**src/rtl/fwd_hazard_unit.sv**
```systemverilog
// Forwarding and load-use hazard unit: tracks in-flight producers from EX onward and
// chooses a forward tap per source operand of the ID instruction, or stalls it.
module fwd_hazard_unit #(
    parameter int REG_AW   = 5,
    parameter int NSRC     = 3,
    parameter int DEPTH    = 3,
    parameter int ZERO_REG = 1,
    parameter int CNTW     = 16,
    parameter int LATW     = $clog2(DEPTH + 1)
) (
    input  logic                   clk,
    input  logic                   rst,
    input  logic                   id_valid,
    input  logic [NSRC*REG_AW-1:0] id_src,
    input  logic [NSRC-1:0]        id_src_used,
    input  logic [REG_AW-1:0]      id_rd,
    input  logic                   id_regwrite,
    input  logic [LATW-1:0]        id_res_stage,
    input  logic                   flush,
    output logic                   stall,
    output logic [NSRC*LATW-1:0]   fwd_sel,
    output logic                   ex_valid,
    output logic [CNTW-1:0]        stall_cnt
);

    // Shadow of producers; index 1 is EX, index DEPTH is the oldest tracked stage.
    logic              sh_v  [1:DEPTH];
    logic [REG_AW-1:0] sh_rd [1:DEPTH];
    logic              sh_rw [1:DEPTH];
    logic [LATW-1:0]   sh_rs [1:DEPTH];

    logic [LATW-1:0]      rs_norm;
    logic [NSRC*LATW-1:0] sel_next;
    logic                 hazard;
    logic                 accept;
    logic                 hit;
    logic                 hit_ok;
    logic [LATW-1:0]      hit_k;

    assign rs_norm = (id_res_stage == '0) ? LATW'(1) : id_res_stage;

    // Scan oldest to youngest so the youngest match overwrites older ones.
    always_comb begin
        hazard   = 1'b0;
        sel_next = '0;
        hit      = 1'b0;
        hit_ok   = 1'b0;
        hit_k    = '0;
        for (int i = 0; i < NSRC; i++) begin
            hit    = 1'b0;
            hit_ok = 1'b0;
            hit_k  = '0;
            for (int k = DEPTH; k >= 1; k--) begin
                if (sh_v[k] && sh_rw[k] && id_src_used[i] &&
                    (sh_rd[k] == id_src[i*REG_AW +: REG_AW]) &&
                    !((ZERO_REG != 0) && (sh_rd[k] == '0))) begin
                    hit    = 1'b1;
                    hit_k  = LATW'(k);
                    hit_ok = (LATW'(k) >= sh_rs[k]);
                end
            end
            if (hit) begin
                if (hit_ok)
                    sel_next[i*LATW +: LATW] = hit_k;
                else
                    hazard = 1'b1;
            end
        end
    end

    assign stall  = id_valid && !flush && hazard;
    assign accept = id_valid && !flush && !hazard;

    always_ff @(posedge clk or posedge rst) begin
        if (rst) begin
            for (int k = 1; k <= DEPTH; k++) begin
                sh_v[k]  <= 1'b0;
                sh_rd[k] <= '0;
                sh_rw[k] <= 1'b0;
                sh_rs[k] <= '0;
            end
            fwd_sel   <= '0;
            ex_valid  <= 1'b0;
            stall_cnt <= '0;
        end else begin
            for (int k = DEPTH; k >= 2; k--) begin
                sh_v[k]  <= sh_v[k-1];
                sh_rd[k] <= sh_rd[k-1];
                sh_rw[k] <= sh_rw[k-1];
                sh_rs[k] <= sh_rs[k-1];
            end
            sh_v[1]  <= accept;
            sh_rd[1] <= accept ? id_rd : '0;
            sh_rw[1] <= accept && id_regwrite;
            sh_rs[1] <= accept ? rs_norm : '0;
            fwd_sel  <= accept ? sel_next : '0;
            ex_valid <= accept;
            if (stall && (stall_cnt != '1))
                stall_cnt <= stall_cnt + CNTW'(1);
        end
    end

endmodule
```
**config.mk**
```make
export PLATFORM = asap7
export DESIGN_NAME = fwd_hazard_unit
export DESIGN_NICKNAME = d
export VERILOG_FILES = /design/src/rtl/fwd_hazard_unit.sv
export SDC_FILE = /design/constraint.sdc
export NUM_CORES = 1
export LEC_CHECK = 0
export BUFFER_PORTS_ARGS = -buffer_cell BUFx2_ASAP7_75t_R
export CAP_MARGIN = 20
export CORE_AREA = 1 1 9.4 9.6
export CORNER = TC
export CTS_BUF_LIST = BUFx16f_ASAP7_75t_R
export CTS_CLUSTER_DIAMETER = 20
export CTS_CLUSTER_SIZE = 10
export DETAILED_ROUTE_END_ITERATION = 12
export DIE_AREA = 0 0 10.4 10.6
export HOLD_SLACK_MARGIN = 10.0
export PLACE_DENSITY = 0.84
export SLEW_MARGIN = 20
export SYNTH_ARGS = -nofsm -noshare
export SYNTH_HDL_FRONTEND = slang
export SYNTH_SLANG_ARGS = --single-unit
```
**constraint.sdc**
```tcl
# times in ps, capacitances in fF
create_clock -name clk -period 510 [get_ports clk]
set_input_delay 25.5 -clock clk [delete_from_list [all_inputs] [get_ports clk]]
set_output_delay 25.5 -clock clk [all_outputs]
set_load 10 [all_outputs]
```
==> reports/metrics.yaml, run 1 <==
status: "finished, final reports clean"
synth_top_area_share_pct: 43.2
holdWs_ps: 10.4
yosys_warnings: 1
ys.flop_type: "DFFASRHQNx1"
syn_inst: 268
cts.htree.levels: 2
drc: 0
cts_tree: "built"
portBuffers: 53
switchingPower_uw: 59.3
vias_per_cell: 6.23
wl_m2_um: 271
m4RoutedLength_um: 69
ys_seq_elements: 47
cpMaxStageDelayCell: "DFFASRHQNx1"
die_x_um: 10.4
grt_pass1_wl_um: 1250
crit_path_start_kind: "flip-flop"
grt_usage_pct: 8.79
ant_nets: 0
slowest_delay_ps: 90
peakVddDrop_uv: 1760
wl_m3_um: 378
yosys-top-cells-area: "DFFASRHQNx1, XOR2x2, XNOR2x2"
cts.clk_slew.worst_paths_ps: 12
hold_violations: 0
grt_max_degree: 48
period_share_pct: 93.8
sw_frac_of_total_pct: 27.1
avgSynthCellArea_um2: 0.154
finalSetupTns_ps: 0
cts_sinks: 47
synthTopCellsByCount: "INVx1, DFFASRHQNx1, XOR2x2, XNOR2x2, NOR2x1"
cts_root_buf: "BUFx16f"
num_antenna_cells: 0
worstPathArrival_ps: 453
worst_pin_slew_ps: 203
cellPowerDensity_mw_per_mm2: 4320
rsz0062_at_grt: "no"
comb_power_share_pct: 16.0
yosysSeqAreaShare_pct: 43.2
synth_cell_types: 32
dp_hpwl_um: 612
instances_no_fill: 439
clkLatencyLatePin_ps: 41
vias: 2733
wl_per_cell_um: 1.72
drive_gt1_share_pct: 36.9
cts_inserted_buffers: 5
skew_ps: 2.87
p_total_uw: 219
cts_buffer_depth: 2
ios: 54
hold_path_class: "in2reg"
syn_to_final_growth_pct: 22.8
ff_latch_area_um2: 17.8
final-setup-viol-count: 0
p_leak_uw: 0.0361
cp_top_family: "simple AND/OR/NAND/NOR gates"
worstPathRequired_ps: 485
crit_buf_inv: 1
clock.fmax_mhz: 2090
firstDrtPassIters: 2
drv_cap: 0
yosysTopAreaCell: "DFFASRHQNx1"
gp_congestion: 0.566
crit_type: "reg2out"
crit_chain: "XNOR2x1 > OR4x1 > OR4x2 > AO22x2 > AOI211x1 > NOR2x1 > BUFx2"
maxSlewHeadroom_pct: 36.7
grt-ovfl-total: 0
die-area_um2: 110
ys_async_sr_fraction_pct: 100
crit_fanout: 14
grt_pass1_vias: 2686
start_util_pct: 58.9
nets: 407
hold_buffers: 7
endpoint_kind: "output port"
synth.most_common_cell: "INVx1"
final.min_clock_period_ps: 478
cts_setup_buffers: 0
syn_area_um2: 41.3
fill_cells: 346
p_clk_share_pct: 49.2
placedCellCount: 425
slew_viol_final: 0
core-area_um2: 70.1
power_frac_seq_pct: 34.8
drt_iter0_markers: 60
cts_resized: 0
num_rows: 31
wirelength_um: 755
multi_input_area_um2: 20.7
internal_power_uw: 160
die_h_um: 10.6
==> logic make-up (layout without fill, tap and decap cells) <==
group,after synthesis,in the layout,share of synthesized area (%)
and+or+nand+nor,85,85,20.8
xor gates and xnor gates,55,55,21.8
buffers and inverters,54,117,6.54
DFF,47,47,43.2
AOI/OAI and AO/OA,26,26,7.56
other,1,47,0.106
==> cell type report <==
class,count,share of cell area (%)
repair buffers,60,8.63
well taps,62,3.57
clock inverters,2,0.230
flip-flops and latches,47,35.2
inverters,50,4.34
multi-input cells,166,40.9
clock buffers,5,3.16
tie cells,47,4.06
==> worst reg2reg max path, delay by kind of cell (launching register included) <==
family | cells | stage delay [ps]
and+or+nand+nor | 3 | 151
AOI/OAI and AO/OA | 2 | 110
DFF | 1 | 90
xor gates and xnor gates | 2 | 60
==> cell usage in the layout (no fill, tap or decap), types with 7 or more instances in the layout <==
master        n
TIEHIx1      47
AO21x1        7
OR4x1         8
INVx1        50
XNOR2x2      16
XNOR2x1      11
NOR2x1       14
XOR2x2       28
BUFx2        60
DFFASRHQNx1  47
AND2x2        7
AND3x1       10
AND4x1       11
==> sequential cells by signal (all words and copies together) (netlist names) <==
signal	flops
sh_v	3
sh_rs	4
sh_rw	3
sh_rd	15
fwd_sel	6
stall_cnt	16
==> through the flow <==
step / utilization [%] / cell area [um2] / setup WS, ps
finish: 72.3 / 50.7 / 31.6
global route: 72.3 / 50.7 / 21.1
CTS: 72.3 / 50.7 / 36.3
detailed placement: 69.2 / 48.4 / 83.5
global placement: 69.2 / 48.4 / 88.0
floorplan: - / 43.3 / 141
==> power by group through the flow <==
stage	logic, uW	clock network, uW	registers, uW
2_1_floorplan	25.9	0	76.8
3_3_place_gp	33.4	0	77.5
3_5_place_dp	33.9	0	77.6
4_1_cts	34.9	108	76.3
5_1_grt	36.7	112	76.5
6_report	35.1	108	76.3
==> final timing paths <==
path	slack [ps]	startpoint	depth (start not counted)	to
worst min-delay path	10	id_res_stage[0]	2	sh_rs[4]
min in group asynchronous	31	rst	2	stall_cnt[5]
worst max-delay path	32	sh_rd[11]	7	stall
max in group asynchronous	436	rst	2	sh_rd[9]
worst max register to register	82	sh_rd[11]	7	stall_cnt[3]
worst min register to register	49	sh_rs[4]	1	sh_rs[2]
==> routing by layer <==
metal	GRT usage, %	share of wire, %	vias to the layer above
M1	-	-	1034
M2	19.1	36	1493
M3	18.2	50	167
M4	2.36	9.1	39
M5	3.43	4.8	0
M6	0	0	0
M7	0	0	-
Power figures use the tool's default switching activity.
==> run 2, diff against run 1 <==
--- a/config.mk
+++ b/config.mk
@@ -16,6 +16,8 @@
 export DIE_AREA = 0 0 10.4 10.6
 export HOLD_SLACK_MARGIN = 10.0
 export PLACE_DENSITY = 0.84
+export RECOVER_POWER = 100
+export SKIP_LAST_GASP = 1
 export SLEW_MARGIN = 20
 export SYNTH_ARGS = -nofsm -noshare
 export SYNTH_HDL_FRONTEND = slang
==> constraint.sdc (replaced) <==
# times in ps, capacitances in fF
create_clock -name clk -period 510 [get_ports clk]
set_input_delay 25.5 -clock clk [delete_from_list [all_inputs] [get_ports clk]]
set_output_delay 25.5 -clock clk [all_outputs]
set_load 5 [all_outputs]
==> reports/metrics.yaml, run 2 (synthesis gave the netlist of run 1 again) <==
crit_type: "reg2out"
drt_iter0_markers: 46
die-area_um2: 110
cellPowerDensity_mw_per_mm2: 4350
comb_power_share_pct: 15.7
switchingPower_uw: 59.8
num_rows: 31
cts_inserted_buffers: 5
crit_fanout: 14
portBuffers: 53
final.min_clock_period_ps: 473
cts.htree.levels: 2
grt_max_degree: 48
num_antenna_cells: 0
grt_usage_pct: 8.85
cts_sinks: 47
fill_cells: 343
p_leak_uw: 0.0358
grt.m3_usage_pct: 18.6
grt.m4_usage_pct: 2.25
finalSetupTns_ps: 0
clock.fmax_mhz: 2110
period_share_pct: 92.7
die_h_um: 10.6
cts_tree: "built"
cts_setup_buffers: 0
crit_path_start_kind: "flip-flop"
vias_per_cell: 6.19
drive_gt1_share_pct: 35.0
cts.clk_slew.worst_paths_ps: 11
start_util_pct: 58.9
slowest_delay_ps: 88
syn_to_final_growth_pct: 22.2
vias: 2719
ios: 54
cts_buffer_depth: 2
hold_path_class: "in2reg"
rsz0062_at_grt: "no"
mostFrequentLayoutCell: "BUFx2"
sw_frac_of_total_pct: 27.2
largest_reg_flops: 16
slew_viol_final: 48
internal_power_uw: 160
violations: "max-slew violations"
final_cell_mix: "BUFx2, INVx1, DFFASRHQNx1, TIEHIx1, XOR2x2"
maxSlewHeadroom_pct: -24.0
post-route-util_pct: 72.0
grt_pass1_wl_um: 1250
clkLatencyLatePin_ps: 40
endpoint_kind: "output port"
skew_ps: 2.50
reg.largest.list: "stall_cnt: 16 flops, sh_rd: 15 flops, fwd_sel: 6 flops"
power_frac_seq_pct: 34.8
hold_buffers: 7
layout_setup_ws_ps: 37.1
wirelength_um: 760
wl_m2_um: 271
worstPathArrival_ps: 447
worstPathRequired_ps: 485
cts_resized: 0
cpMaxStageDelayCell: "DFFASRHQNx1"
status: "finished with violations"
cts_root_buf: "BUFx16f"
grt-ovfl-total: 0
final-setup-viol-count: 0
grt_pass1_vias: 2625
wl_m3_um: 385
m4RoutedLength_um: 71
largest_register: "stall_cnt"
worst_pin_slew_ps: 397
hold_violations: 0
core-area_um2: 70.1
crit_chain: "AND5x1 > OR2x2 > OR4x1 > AO22x1 > AOI211x1 > NOR2x1 > BUFx2"
use_m2_pct: 19.2
wl_per_cell_um: 1.73
ant_nets: 0
die_x_um: 10.4
nets: 407
p_clk_share_pct: 49.6
firstDrtPassIters: 4
drc: 0
drv_cap: 0
ff_latch_area_um2: 17.8
dp_hpwl_um: 612
dp_slack_ps: 88.4
multi_input_area_um2: 20.5
grt.busiest_layer: "M2"
gp_congestion: 0.581
peakVddDrop_uv: 1800
-- run 2: worst max-delay path, delay by kind of cell (launching register included) --
kind / cells / cell delay [ps]
AOI/OAI and AO/OA: 2 / 116
buffers and inverters: 1 / 35
DFF: 1 / 88
and+or+nand+nor: 4 / 163
-- run 2: per-stage QoR --
| stage | power, uW | hold WS [ps] | area, um2 | std cells |
|---|---|---|---|---|
| floorplan | 102 | 27.1 | 43.3 | 314 |
| global placement | 111 | 44.2 | 48.4 | 425 |
| detailed placement | 111 | 44.4 | 48.4 | 425 |
| CTS | 221 | 10.5 | 50.7 | 439 |
| global route | 225 | 10.5 | 50.4 | 439 |
| finish | 220 | 11.7 | 50.4 | 439 |
-- run 2: area by class of cell --
cell class / count / area share (%)
inverter: 50 / 4.34
clock buffer: 5 / 3.18
timing repair buffer: 60 / 8.68
multi-input combinational: 166 / 40.6
tie: 47 / 4.08
tap: 62 / 3.59
clock inverter: 2 / 0.231
sequential: 47 / 35.3
-- run 2: final timing paths --
path                                      start      endpoint  slack [ps]  cells past startpoint
worst min-delay path            id_res_stage[0]      sh_rs[4]          12                      2
min in group asynchronous                   rst  stall_cnt[6]          85                      2
worst max-delay path                  sh_rd[11]         stall          37                      7
worst max register to register        sh_rd[11]  stall_cnt[3]          73                      7
max in group asynchronous                   rst      sh_rd[3]         355                      2
worst min register to register         sh_rs[4]      sh_rs[2]          46                      1
-- run 2: layer usage --
metal | up-vias | part of all wire [%]
M1 | 1033 | -
M2 | 1469 | 36
M3 | 179 | 51
M4 | 38 | 9.3
M5 | 0 | 4.1
M6 | 0 | 0
M7 | - | 0
-- run 2: power by group through the flow --
stage | combinational [uW] | clock, uW | sequential [uW]
after floorplan | 25.6 | 0 | 76.8
after global placement | 33.1 | 0 | 77.5
after detailed placement | 33.4 | 0 | 77.6
after CTS | 34.4 | 110 | 76.3
after global routing | 35.9 | 113 | 76.5
final | 34.4 | 109 | 76.3
==> run 3, diff against run 2 <==
--- a/config.mk
+++ b/config.mk
@@ -7,15 +7,15 @@
 export LEC_CHECK = 0
 export BUFFER_PORTS_ARGS = -buffer_cell BUFx2_ASAP7_75t_R
 export CAP_MARGIN = 20
-export CORE_AREA = 1 1 9.4 9.6
+export CORE_AREA = 1 1 9.8 9.2
 export CORNER = TC
 export CTS_BUF_LIST = BUFx16f_ASAP7_75t_R
 export CTS_CLUSTER_DIAMETER = 20
 export CTS_CLUSTER_SIZE = 10
 export DETAILED_ROUTE_END_ITERATION = 12
-export DIE_AREA = 0 0 10.4 10.6
+export DIE_AREA = 0 0 10.8 10.2
 export HOLD_SLACK_MARGIN = 10.0
-export PLACE_DENSITY = 0.84
+export PLACE_DENSITY = 0.85
 export RECOVER_POWER = 100
 export SKIP_LAST_GASP = 1
 export SLEW_MARGIN = 20
==> reports/metrics.yaml, run 3 (synthesis gave the netlist of run 1 again) <==
status: "finished with violations"
violations: "max-slew violations"
finalSetupTns_ps: 0
worstPathArrival_ps: 420
clock.fmax_mhz: 2250
fill_cells: 354
cts_inserted_buffers: 5
r2r_end: "stall_cnt[6]"
grt_max_degree: 48
ant_nets: 0
worstPathRequired_ps: 485
drc: 0
endpoint_kind: "output port"
final_cell_mix: "BUFx2, INVx1, DFFASRHQNx1, TIEHIx1, XOR2x2"
maxSlewHeadroom_pct: -22.0
largest_register: "stall_cnt"
grt_usage_pct: 9.02
ios: 54
cpMaxStageDelayCell: "DFFASRHQNx1"
portBuffers: 53
slew_viol_final: 48
hold_violations: 0
grt_pass1_wl_um: 1240
reg2reg_from: "sh_rd[11]"
vias: 2767
cts_tree: "built"
drive_gt1_share_pct: 35.5
vias_per_cell: 6.29
final.min_clock_period_ps: 445
cts_sinks: 47
hold_end: "sh_rd[14]"
peakVddDrop_uv: 3000
dp_slack_ps: 106
p_leak_uw: 0.0359
num_rows: 30
clkLatencyLatePin_ps: 42
gp_congestion: 0.588
start_util_pct: 58.2
cellPowerDensity_mw_per_mm2: 4390
syn_to_final_growth_pct: 22.4
crit_fanout: 8
multi_input_area_um2: 20.4
largest_reg_flops: 16
slowest_delay_ps: 89
cts_buffer_depth: 2
ff_latch_area_um2: 17.8
grt-ovfl-total: 0
crit_chain: "AND5x1 > OR2x2 > OR4x1 > AO22x1 > AOI211x1 > NOR2x1 > BUFx2"
hold_start: "id_rd[4]"
cts.htree.levels: 2
period_share_pct: 87.3
worst_pin_slew_ps: 390
drv_cap: 0
die_x_um: 10.8
reg2reg_depth: 7
wl_per_cell_um: 1.76
skew_ps: 3.57
final-setup-viol-count: 0
crit_type: "reg2out"
mostFrequentLayoutCell: "BUFx2"
cts.clk_slew.worst_paths_ps: 13
dp_hpwl_um: 600
hold_path_class: "in2reg"
cts_root_buf: "BUFx16f"
drt_iter0_markers: 19
rsz0062_at_grt: "no"
cts_setup_buffers: 0
die_h_um: 10.2
crit_path_start_kind: "flip-flop"
layout_setup_ws_ps: 64.9
firstDrtPassIters: 3
nets: 409
wirelength_um: 775
core-area_um2: 70.9
die-area_um2: 110
reg.largest.list: "stall_cnt: 16 flops, sh_rd: 15 flops, fwd_sel: 6 flops"
num_antenna_cells: 0
grt_pass1_vias: 2680
whs_path_depth: 3
reg2reg_slack_ps: 95
run 3: layout make-up:
| class | count | share of cell area, % |
|---|---|---|
| tap | 60 | 3.46 |
| multi-input combinational | 166 | 40.4 |
| timing repair buffer | 62 | 8.95 |
| tie | 47 | 4.07 |
| clock buffer | 5 | 3.17 |
| inverter | 50 | 4.33 |
| sequential | 47 | 35.3 |
| clock inverter | 3 | 0.375 |
run 3: metal layers:
metal | wire (um) | GRT usage [%] | up-vias
M1 | - | - | 1041
M2 | 282 | 21.1 | 1493
M3 | 364 | 17.5 | 194
M4 | 92 | 2.82 | 39
M5 | 35 | 3.03 | 0
M6 | 0 | 0 | 0
M7 | 0 | 0 | -
run 3: repair_timing:
| action | CTS | global route |
|---|---|---|
| hold buffers | 8 | 0 |
| setup endpoints to repair | 0 | 0 |
| endpoints found under the hold margin | 8 | 0 |
| resized for setup | 0 | 0 |
run 3: how the worst max path moves through the flow:
stage | start | end | cells past startpoint
floorplan | sh_rd[13] | stall_cnt[7] | 8
global placement | sh_rd[11] | stall_cnt[6] | 7
detailed placement | sh_rd[11] | stall_cnt[6] | 7
CTS | sh_rd[11] | stall | 7
global route | sh_rd[11] | stall | 7
finish | sh_rd[11] | stall | 7
run 3: report_power, final:
group	internal [uW]	switching [uW]
sequential	72.8	3.45
clock	69.5	41.4
combinational	18.0	16.5
total	160	61.3
run 3: metrics by stage:
step	util [%]	instances	power [uW]	cell area, um2	hold WS (ps)
floorplan	-	314	102	43.3	27.1
global placement	68.4	424	111	48.5	44.2
detailed placement	68.4	424	111	48.5	44.4
CTS	71.8	440	222	50.9	16.7
global route	71.3	440	226	50.5	16.5
finish	71.3	440	222	50.5	15.8
run 3: worst max-delay path, delay by kind of cell, from the launching register on:
kind	cells	cell delay [ps]
AO/OA/AOI/OAI	2	93
AND/OR/NAND/NOR	4	159
flip-flops	1	89
buffers and inverters	1	33
